<file path="src/rtl/pc_pkg.sv">
// rtl/pc_pkg.sv - shared widths, fetch FSM encoding and fetch buffer entry layout
//
// Purpose: common definitions for the PC fetch unit slice.
//   PC_W  : program counter / ROM address width
//   OPC_W : opcode field width (top bits of the instruction)
//   fetch_state_e : IDLE / RUN / HALTED (HALTED reachable only with PCF_HALT_EN)
//   Fetch buffer entry layout is {pc, instr}: pc in the upper PC_W bits.
package pc_pkg;

  localparam int PC_W  = 8;
  localparam int OPC_W = 4;

  typedef enum logic [1:0] {
    ST_IDLE   = 2'd0,
    ST_RUN    = 2'd1,
    ST_HALTED = 2'd2
  } fetch_state_e;

  // Width of one fetch buffer entry {pc, instr}.
  function automatic int entry_w(input int instr_w);
    return PC_W + instr_w;
  endfunction

endpackage

</file>
<file path="src/rtl/pc_fetch_unit_if.sv">
// rtl/pc_fetch_unit_if.sv - instruction ROM and decode handshake bundle
//
// Purpose: groups the ROM port and the valid/ready decode stream.
//   imem_addr  : ROM address (fetch -> ROM)
//   imem_rdata : ROM data, one cycle after the address (ROM -> fetch)
//   if_valid   : buffer head valid (fetch -> decode)
//   if_ready   : decode accepts head (decode -> fetch)
//   if_instr   : head instruction (fetch -> decode)
//   if_pc      : PC of head instruction (fetch -> decode)
// Modports: master = fetch unit side, slave = ROM/decode side.
interface pc_fetch_unit_if #(
  parameter int INSTR_W = 16
) ();
  import pc_pkg::*;

  logic [PC_W-1:0]    imem_addr;
  logic [INSTR_W-1:0] imem_rdata;
  logic               if_valid;
  logic               if_ready;
  logic [INSTR_W-1:0] if_instr;
  logic [PC_W-1:0]    if_pc;

  modport master (
    output imem_addr,
    input  imem_rdata,
    output if_valid,
    input  if_ready,
    output if_instr,
    output if_pc
  );

  modport slave (
    input  imem_addr,
    output imem_rdata,
    input  if_valid,
    output if_ready,
    input  if_instr,
    input  if_pc
  );

endinterface

</file>
<file path="src/rtl/pcf_fifo.sv">
// rtl/pcf_fifo.sv - synchronous fetch buffer FIFO with flush and occupancy count
//
// Purpose: holds fetched {pc, instr} entries in program order.
//   clk, rst      : clock, asynchronous active-high reset
//   flush_i       : empty the FIFO (wins over a same-cycle push)
//   push_i        : write push_data_i (accepted when not full, or full with a pop)
//   push_data_i   : entry to write
//   pop_i         : remove head (ignored when empty)
//   head_data_o   : head entry, zero when empty
//   valid_o       : FIFO not empty
//   count_o       : number of stored entries
module pcf_fifo #(
  parameter int W     = 24,
  parameter int DEPTH = 2
) (
  input  logic                         clk,
  input  logic                         rst,
  input  logic                         flush_i,
  input  logic                         push_i,
  input  logic [W-1:0]                 push_data_i,
  input  logic                         pop_i,
  output logic [W-1:0]                 head_data_o,
  output logic                         valid_o,
  output logic [$clog2(DEPTH+1)-1:0]   count_o
);

  localparam int PW = $clog2(DEPTH);
  localparam int CW = $clog2(DEPTH+1);

  logic [W-1:0]  mem_q [DEPTH];
  logic [PW-1:0] rd_ptr_q, rd_ptr_d;
  logic [PW-1:0] wr_ptr_q, wr_ptr_d;
  logic [CW-1:0] count_q, count_d;
  logic          do_push, do_pop;

  // Pointer increment that wraps for non-power-of-two depths.
  function automatic logic [PW-1:0] ptr_inc(input logic [PW-1:0] p);
    return (p == PW'(DEPTH-1)) ? '0 : p + 1'b1;
  endfunction

  assign do_pop  = pop_i && (count_q != '0);
  // A push into a full FIFO is legal when the head leaves in the same cycle.
  assign do_push = push_i && ((count_q != CW'(DEPTH)) || do_pop);

  always_comb begin
    rd_ptr_d = rd_ptr_q;
    wr_ptr_d = wr_ptr_q;
    count_d  = count_q;
    if (flush_i) begin
      rd_ptr_d = '0;
      wr_ptr_d = '0;
      count_d  = '0;
    end else begin
      if (do_pop)  rd_ptr_d = ptr_inc(rd_ptr_q);
      if (do_push) wr_ptr_d = ptr_inc(wr_ptr_q);
      if (do_push && !do_pop) count_d = count_q + 1'b1;
      else if (!do_push && do_pop) count_d = count_q - 1'b1;
    end
  end

  always_ff @(posedge clk or posedge rst) begin
    if (rst) begin
      rd_ptr_q <= '0;
      wr_ptr_q <= '0;
      count_q  <= '0;
    end else begin
      rd_ptr_q <= rd_ptr_d;
      wr_ptr_q <= wr_ptr_d;
      count_q  <= count_d;
    end
  end

  // Storage needs no reset: the head is masked while the FIFO is empty.
  always_ff @(posedge clk) begin
    if (do_push && !flush_i) mem_q[wr_ptr_q] <= push_data_i;
  end

  assign valid_o     = (count_q != '0);
  assign head_data_o = valid_o ? mem_q[rd_ptr_q] : '0;
  assign count_o     = count_q;

endmodule

</file>
<file path="src/rtl/pc_fetch_unit.sv">
// rtl/pc_fetch_unit.sv - program counter owner and instruction fetch front end
//
// Purpose: issues sequential ROM fetches from the 8-bit PC, buffers responses
// with their PC and presents them to decode over valid/ready. Redirects via
// pc_write flush the buffer and drop the in-flight response.
// Optional feature macro: PCF_HALT_EN (HALT opcode stops fetching).
//   clk, rst        : clock, asynchronous active-high reset
//   pc_write        : redirect strobe
//   overwrite_data  : redirect target PC
//   halted          : high in HALTED state (0 without PCF_HALT_EN)
//   bus (master)    : imem_addr/imem_rdata ROM port, if_valid/if_ready/if_instr/if_pc
module pc_fetch_unit
  import pc_pkg::*;
#(
  parameter int              INSTR_W     = 16,
  parameter int              FIFO_DEPTH  = 2,
  parameter logic [OPC_W-1:0] HALT_OPCODE = 4'hF
) (
  input  logic             clk,
  input  logic             rst,
  input  logic             pc_write,
  input  logic [PC_W-1:0]  overwrite_data,
  output logic             halted,
  pc_fetch_unit_if.master  bus
);

  localparam int CW = $clog2(FIFO_DEPTH+1);
  localparam int EW = entry_w(INSTR_W);

  fetch_state_e    state_q, state_d;
  logic [PC_W-1:0] pc_q, pc_d;
  logic [PC_W-1:0] issued_pc_q;
  logic            inflight_q, inflight_d;

  logic            pop, push, issue, halt_hit;
  logic [CW-1:0]   count;
  logic [CW:0]     occ_after;
  logic [EW-1:0]   head;

  assign pop = bus.if_valid & bus.if_ready;

  // Occupancy once this cycle's capture and pop have settled; issuing only
  // below depth guarantees the response two cycles out always has a slot.
  assign occ_after = {1'b0, count} + (CW+1)'(inflight_q) - (CW+1)'(pop);
  assign issue     = (state_q == ST_RUN) && !pc_write
                     && (occ_after < (CW+1)'(FIFO_DEPTH));

  // A redirect in the capture cycle kills the response; so does HALTED.
  assign push = inflight_q && !pc_write && (state_q != ST_HALTED);

`ifdef PCF_HALT_EN
  assign halt_hit = push && (bus.imem_rdata[INSTR_W-1 -: OPC_W] == HALT_OPCODE);
  assign halted   = (state_q == ST_HALTED);
`else
  logic unused_halt_cfg;
  assign unused_halt_cfg = ^HALT_OPCODE;
  assign halt_hit = 1'b0;
  assign halted   = 1'b0;
`endif

  always_comb begin
    state_d    = state_q;
    pc_d       = pc_q;
    inflight_d = issue;
    if (issue) pc_d = pc_q + 1'b1;
    case (state_q)
      ST_IDLE:   state_d = ST_RUN;
      ST_RUN:    if (halt_hit) state_d = ST_HALTED;
      ST_HALTED: if (pc_write) state_d = ST_RUN;
      default:   state_d = ST_IDLE;
    endcase
    // Redirect overrides both the sequential increment and the halt entry.
    if (pc_write) begin
      pc_d = overwrite_data;
      if (state_q != ST_IDLE) state_d = ST_RUN;
    end
  end

  always_ff @(posedge clk or posedge rst) begin
    if (rst) begin
      state_q     <= ST_IDLE;
      pc_q        <= '0;
      issued_pc_q <= '0;
      inflight_q  <= 1'b0;
    end else begin
      state_q     <= state_d;
      pc_q        <= pc_d;
      issued_pc_q <= pc_q;
      inflight_q  <= inflight_d;
    end
  end

  pcf_fifo #(
    .W     (EW),
    .DEPTH (FIFO_DEPTH)
  ) u_fifo (
    .clk         (clk),
    .rst         (rst),
    .flush_i     (pc_write),
    .push_i      (push),
    .push_data_i ({issued_pc_q, bus.imem_rdata}),
    .pop_i       (pop),
    .head_data_o (head),
    .valid_o     (bus.if_valid),
    .count_o     (count)
  );

  assign bus.imem_addr = pc_q;
  assign bus.if_pc     = head[EW-1 -: PC_W];
  assign bus.if_instr  = head[INSTR_W-1:0];

endmodule

</file>
<file path="src/flat_wrapper.sv">
// flat-port wrapper written by rule: the top's interface ports become plain ports
module pc_fetch_unit_flat import pc_pkg::*;
#(
  parameter int              INSTR_W     = 16,
  parameter int              FIFO_DEPTH  = 2,
  parameter logic [OPC_W-1:0] HALT_OPCODE = 4'hF
)
  (clk, rst, pc_write, overwrite_data, halted, bus_imem_addr, bus_imem_rdata, bus_if_valid, bus_if_ready, bus_if_instr, bus_if_pc);
  pc_fetch_unit_if #(.INSTR_W(INSTR_W)) bus_i ();
  input  logic clk;
  input  logic rst;
  input  logic pc_write;
  input  logic [PC_W-1:0] overwrite_data;
  output logic halted;
  output wire logic [$bits(bus_i.imem_addr)-1:0] bus_imem_addr;
  input wire logic [$bits(bus_i.imem_rdata)-1:0] bus_imem_rdata;
  output wire logic [$bits(bus_i.if_valid)-1:0] bus_if_valid;
  input wire logic [$bits(bus_i.if_ready)-1:0] bus_if_ready;
  output wire logic [$bits(bus_i.if_instr)-1:0] bus_if_instr;
  output wire logic [$bits(bus_i.if_pc)-1:0] bus_if_pc;
  assign bus_imem_addr = bus_i.imem_addr;
  assign bus_i.imem_rdata = bus_imem_rdata;
  assign bus_if_valid = bus_i.if_valid;
  assign bus_i.if_ready = bus_if_ready;
  assign bus_if_instr = bus_i.if_instr;
  assign bus_if_pc = bus_i.if_pc;
  pc_fetch_unit #(.INSTR_W(INSTR_W), .FIFO_DEPTH(FIFO_DEPTH), .HALT_OPCODE(HALT_OPCODE)) u_core (.clk(clk), .rst(rst), .pc_write(pc_write), .overwrite_data(overwrite_data), .halted(halted), .bus(bus_i));
endmodule
</file>
<file path="config.mk">
export PLATFORM = ihp-sg13g2
export DESIGN_NAME = pc_fetch_unit_flat
export DESIGN_NICKNAME = d
export VERILOG_FILES = /design/src/rtl/pc_pkg.sv /design/src/rtl/pc_fetch_unit_if.sv /design/src/rtl/pcf_fifo.sv /design/src/rtl/pc_fetch_unit.sv /design/src/flat_wrapper.sv
export SDC_FILE = /design/constraint.sdc
export NUM_CORES = 1
export LEC_CHECK = 0
export CAP_MARGIN = 20
export CORE_UTILIZATION = 59
export DETAILED_ROUTE_END_ITERATION = 8
export DONT_BUFFER_PORTS = 1
export PLACE_DENSITY_LB_ADDON = 0.3
export SLEW_MARGIN = 40
export SYNTH_ARGS = -nofsm -noshare
export SYNTH_HDL_FRONTEND = slang
export SYNTH_SLANG_ARGS = --single-unit
</file>
<file path="constraint.sdc">
create_clock -name clk -period 1.24 [get_ports clk]
set_clock_uncertainty 0.15 [all_clocks]
set_input_delay 0.124 -clock clk [delete_from_list [all_inputs] [get_ports clk]]
set_output_delay 0.124 -clock clk [all_outputs]
set_load 0.01 [all_outputs]
</file>
==> impl_metrics.tcl, run 1 <==
set metrics [dict create \
    arrival_ns 0.95 \
    slew_violations 0 \
    end_kind "primary output" \
    synth_area_mm2 0.00595 \
    maxCapViolCount 0 \
    placed_cell_area_mm2 0.00644 \
    syn_inst 289 \
    synth_comb_area_leader "multiplexers" \
    dpl.hpwl_um 7150 \
    fmax_ghz 0.818 \
    violations "negative hold slack, max-fanout violations" \
    clk_latency_ns 0.33 \
    power_uw 6640 \
    initial_core_util_pct 60.6 \
    worstPathCellList "buf_8, buf_2, nand2b_1, a21oi_2" \
    whs_ns -0.305 \
    grt_pass1_vias 2300 \
    timing.rr.start "u_core.u_fifo.count_o[0]" \
    antennaDiodeCount 0 \
    setup_ws_ns 0.0169 \
    fin_crit_ns 1.22 \
    cts_buffers 17 \
    slowest_delay_ns 0.22 \
    cts_buffer_depth 2 \
    r2r_end "u_core.bus.imem_addr[3]" \
    p_leak_uw 0.203 \
    fp-row-count 26 \
    dieArea_mm2 0.0183 \
    synth_xor_area_share_pct 2.20 \
    ys_seq_area_share_pct 58.5 \
    synth.distinct_cells 28 \
    yosys.area_share.simple_pct 13.6 \
    ys_warn_count 1 \
    routed_wirelength_um 10200 \
    routabilityCongestion 0.476 \
    drt_iter0_markers 131 \
    startpoint "u_core.u_fifo.rd_ptr_q" \
    synth-seq-cells 71 \
    status "finished, violations left" \
    reg2reg_depth 7 \
    drive_gt1_share_pct 17.6 \
    finalNetCount 435 \
    rsz0062_at_grt "true" \
    die_h_um 135 \
    clk_pin_slew_worst_paths_ns 0.03 \
    via_per_inst 5.45 \
    setup_viol 0 \
    core_area_mm2 0.00981 \
    die_x_um 135 \
    ios 62 \
    crit_path_start_kind "flip-flop" \
    finalCritPeriodShare_pct 98.6 \
    grt_usage_pct 7.94 \
    drt-wirelength-per-cell_um 24.7 \
    drv_fanout 1 \
    worst_slew_pin_slew_ns 0.244 \
    max-vdd-ir-drop_mv 5.62 \
    vias 2257 \
    grt_first_pass_wirelength_um 15600 \
    synthMuxAreaShare_pct 15.3 \
    crit_type "reg2out" \
    synth_compound_area_share_pct 6.44 \
    worstSetupEndpoint "bus_if_pc[6]" \
    hold_buffers 23 \
    power_density_mw_per_mm2 872 \
    portBuffers 0 \
    drcViolationCount 0 \
    antenna_found_initial 0 \
    syn-mean-instance-area_um2 20.6 \
    cts.htree.levels 4 \
    critPathMaxFanout 8 \
    pre_cts_ws_ns 0.0613 \
    grt_max_degree 23 \
    clock-root-buffer "buf_4" \
    hold_viol 20 \
    tapCellCount 0 \
    cts_tree "done" \
    area_growth_pct 28.0 \
    cts_sinks 71 \
    hold_class "in2reg" \
    postRouteAntennaNets 0 \
    overflow 0 \
    postLayoutCellArea_mm2 0.00761 \
    dr.pass1.iters 4 \
    crit_path_top_delay_cell "dfrbpq_2" \
    rrSetupSlack_ns 0.04 \
    slew_headroom_pct 90.3 \
    crit_required_ns 0.97 \
]
[repair_timing]
action	CTS	global route
resized for setup	36	25
setup buffers	1	4
endpoints found under the hold margin	52	20
endpoints found under the setup margin	25	63
pin swaps	1	8
[worst min path at each step]
stage / from / to / depth (start not counted)
floorplan: overwrite_data[6] / u_core.bus.imem_addr[6] / 2
global placement: pc_write / u_core.inflight_q / 1
detailed placement: pc_write / u_core.inflight_q / 1
CTS: pc_write / u_core.u_fifo.wr_ptr_q / 1
global route: pc_write / u_core.u_fifo.wr_ptr_q / 1
finish: pc_write / u_core.u_fifo.wr_ptr_q / 1
[power breakdown]
part	internal (µW)	switching [µW]
clock	992	624
sequential	3860	226
combinational	535	400
[per-stage QoR]
stage / hold WS [ns] / util, % / std cells / TNS [ns]
6_report: -0.305 / 77.6 / 414 / 0
5_1_grt: -0.331 / 77.6 / 414 / -0.679
4_1_cts: -0.309 / 75.8 / 410 / 0
3_5_place_dp: 0.0395 / 65.6 / 360 / 0
3_3_place_gp: 0.0411 / 65.6 / 360 / 0
2_1_floorplan: 0.0696 / - / 336 / 0
[cell usage in the layout (no fill, tap or decap), drive strengths merged]
master,Yosys,layout
nand2,34,34
nand4,1,1
buf,16,62
and3,4,4
and2,1,1
nor3,5,5
tielo,1,1
xor2,5,5
nor4,2,2
inv,6,15
nand2b,29,29
dlygate4sd3,0,23
a21oi,28,28
dfrbpq,71,71
tiehi,1,48
nor2,11,11
or2,1,1
xnor2,4,4
mux2,50,50
nor2b,2,2
o21ai,13,13
nand3,3,3
or4,1,1
[final cells by class]
class                      count  area [µm²]
sequential                    71        3480
multi-input combinational    194        2380
clock buffer                  17         392
clock inverter                 9        49.0
inverter                       6        32.7
tie                           49         356
timing repair buffer          68         922
fill                         373        2200
[critical path: cells and delay by family (launching register included)]
kind | cells | cell delay [ns]
DFF | 1 | 0.22
AOI/OAI and AO/OA | 1 | 0.11
and+or+nand+nor | 1 | 0.11
buffers and inverters | 2 | 0.18
[layer usage]
| metal | up-vias | wire length (µm) | track usage [%] |
|---|---|---|---|
| Metal4 | 0 | 107 | 0 |
| Metal5 | - | 0 | 0 |
| Metal3 | 33 | 4000 | 11.6 |
| Metal1 | 1229 | - | - |
| Metal2 | 995 | 6110 | 21.3 |
[synth_stat cells]
cell type,count,share of area [%]
nand4_1,1,0.18
nand2b_1,29,4.4
nand3_1,3,0.46
a21oi_1,26,4.0
o21ai_1,13,2.0
buf_2,1,0.15
tielo,1,0.12
or2_1,1,0.15
nor4_1,2,0.37
a21oi_2,2,0.49
tiehi,1,0.12
buf_1,10,1.2
nor3_2,1,0.27
and2_1,1,0.15
mux2_1,50,15
nor2_1,11,1.3
and3_1,4,0.85
xnor2_1,4,0.98
dfrbpq_1,71,58
inv_1,6,0.55
nand2_2,2,0.37
or4_1,1,0.24
nand2_1,32,3.9
buf_4,1,0.24
nor2b_1,2,0.31
xor2_1,5,1.2
nor3_1,4,0.61
buf_8,4,1.6
[cells by family after synthesis]
group,Yosys count
buffers and inverters,22
AO/OA/AOI/OAI,41
XOR/XNOR,9
multiplexers,50
flip-flops,71
AND/OR/NAND/NOR,94
other,2
[registers in the layout, summed over array words and instances, names as in the netlist]
signal                  flops
u_core.bus.imem_addr        8
u_core.inflight_q           1
u_core.state_q              2
u_core.u_fifo.rd_ptr_q      1
u_core.u_fifo.wr_ptr_q      1
u_core.u_fifo.count_o       2
u_core.issued_pc_q          8
u_core.u_fifo.mem_q        48
No activity file was read; power rests on OpenSTA's default activity.
==> run 2: changes to the inputs <==
Settings changed: CORE_UTILIZATION 59 to 30.
==> run 2 against run 1 <==
Compared with the run above: the flow still finishes with violations (negative hold slack, max-fanout violations); utilization is 36 points lower; worst hold slack better by 0.040 ns; critical path depth stayed put; power is 17% higher; critical path type unchanged; critical endpoint is now bus_if_instr[6]; largest power group unchanged.
==> impl_metrics.tcl, run 2 (synthesis gave the netlist of run 1 again) <==
set metrics [dict create \
    status "finished, violations left" \
    violations "negative hold slack, max-fanout violations" \
    placed_cell_area_mm2 0.00639 \
    reg2reg_depth 6 \
    hold_buffers 23 \
    grt_pass1_vias 2473 \
    tapCellCount 0 \
    cts.htree.levels 4 \
    rrSetupSlack_ns 0.05 \
    setup_viol 0 \
    ios 62 \
    min-delay-start "pc_write" \
    final_common_cell "dfrbpq_1" \
    fillers 1139 \
    cts_buffers 17 \
    grt_first_pass_wirelength_um 16100 \
    worst_slew_pin_slew_ns 0.233 \
    end_kind "primary output" \
    postLayoutCellArea_mm2 0.00797 \
    portBuffers 0 \
    most-common-layout-cells "dfrbpq_1, mux2_1, tiehi, nand2_1, nand2b_1" \
    dpl.hpwl_um 7660 \
    drt-wirelength-per-cell_um 25.6 \
    maxCapViolCount 0 \
    postRouteAntennaNets 0 \
    slew_headroom_pct 90.7 \
    largest_reg_flops 48 \
    whs_ns -0.265 \
    hold_class "in2reg" \
    slew_violations 0 \
    drt_iter0_markers 105 \
    cts_sinks 71 \
    max-vdd-ir-drop_mv 14.6 \
    antennaDiodeCount 0 \
    finalCritPeriodShare_pct 96.7 \
    crit_path_start_kind "flip-flop" \
    p_leak_uw 0.758 \
    finalNetCount 432 \
    layout.cells.non_filler 411 \
    overflow 0 \
    die_h_um 176 \
    cts_buffer_depth 2 \
    fmax_ghz 0.834 \
    drive_gt1_share_pct 18.5 \
    clock-root-buffer "buf_8" \
    timing.rr.start "u_core.state_q[1]" \
    cts_tree "done" \
    fp-row-count 36 \
    drv_fanout 1 \
    antenna_found_initial 0 \
    hold_path_depth 1 \
    critPathMaxFanout 8 \
    vias 2244 \
    via_per_inst 5.46 \
    initial_core_util_pct 31.2 \
    fin_crit_ns 1.20 \
    holdPathEnd "u_core.u_fifo.rd_ptr_q" \
    multi_input_area_mm2 0.00239 \
    top_register "u_core.u_fifo.mem_q" \
    routabilityCongestion 0.490 \
    crit_required_ns 0.97 \
    rsz0062_at_grt "true" \
    clk_pin_slew_worst_paths_ns 0.03 \
    die_x_um 176 \
    grt_usage_pct 4.71 \
    power_density_mw_per_mm2 973 \
    core_area_mm2 0.0191 \
    crit_type "reg2out" \
    drcViolationCount 0 \
    hold_viol 15 \
    r2r_end "u_core.u_fifo.mem_q[0][0]" \
    grt_max_degree 23 \
    power_uw 7760 \
    arrival_ns 0.92 \
    clk_latency_ns 0.30 \
    seq_area_mm2 0.00348 \
    area_growth_pct 34.1 \
    dr.pass1.iters 4 \
    routed_wirelength_um 10500 \
    dp_cells 354 \
    dieArea_mm2 0.0309 \
]
-- run 2: cell types whose count changed in the layout (fill, tap and decap cells not counted), moves of 3 or more --
cell,previous run,this run
buf_2,7,4
buf_8,25,11
buf_4,4,9
buf_16,1,16
buf_1,25,19
-- run 2: metal layers --
layer   vias up  GRT usage, %  wire length [µm]
Metal1     1223             -                 -
Metal4        0             0                52
Metal5        -             0                 0
Metal3       13          8.06              4810
Metal2     1008          11.1              5650
-- run 2: through the flow --
| step | utilization, % | worst slack, ns | hold slack, ns | TNS (ns) |
|---|---|---|---|---|
| 2_1_floorplan | - | 0.0998 | 0.0696 | 0 |
| 3_5_place_dp | 33.5 | -0.0398 | 0.0388 | -0.0413 |
| 4_1_cts | 40.7 | 0.00338 | -0.274 | 0 |
| 6_report | 41.8 | 0.0410 | -0.265 | 0 |
| 3_3_place_gp | 33.5 | -0.00225 | 0.0419 | -0.00225 |
| 5_1_grt | 41.8 | -0.0651 | -0.295 | -1.56 |
-- run 2: repair_timing --
item	in CTS	in global routing
setup buffers	2	6
pin swaps	3	9
hold endpoints to repair	51	15
gates resized for setup	41	23
setup endpoints to repair	27	61
-- run 2: power by group --
part	switching (µW)	internal [µW]	total, µW
Sequential	209	3870	4070
Clock	793	1950	2740
Combinational	406	536	943
Total	1410	6350	7760
-- run 2: worst max path at each step --
stage / start / endpoint / cells past startpoint
after floorplan: u_core.state_q[0] / u_core.u_fifo.mem_q[1][0] / 6
after global placement: u_core.inflight_q / u_core.bus.imem_addr[7] / 5
after detailed placement: u_core.inflight_q / u_core.bus.imem_addr[7] / 5
after CTS: u_core.u_fifo.count_o[0] / bus_if_pc[4] / 5
after global routing: u_core.u_fifo.count_o[0] / u_core.u_fifo.mem_q[0][13] / 6
final: u_core.u_fifo.rd_ptr_q / bus_if_instr[6] / 4
-- run 2: area by class of cell --
cell class                      instances  area share (%)
Tie cell                               49            4.46
Sequential cell                        71            43.7
Clock inverter                          9           0.614
Clock buffer                           17            9.40
Timing Repair Buffer                   65            11.5
Inverter                                6           0.410
Multi-Input combinational cell        194            30.0
-- run 2: worst max-delay path: stages (launching register included) --
cell,delay [ns]
dfrbpq_2,0.22
buf_4,0.13
buf_4,0.11
nand2_1,0.06
a21oi_2,0.11
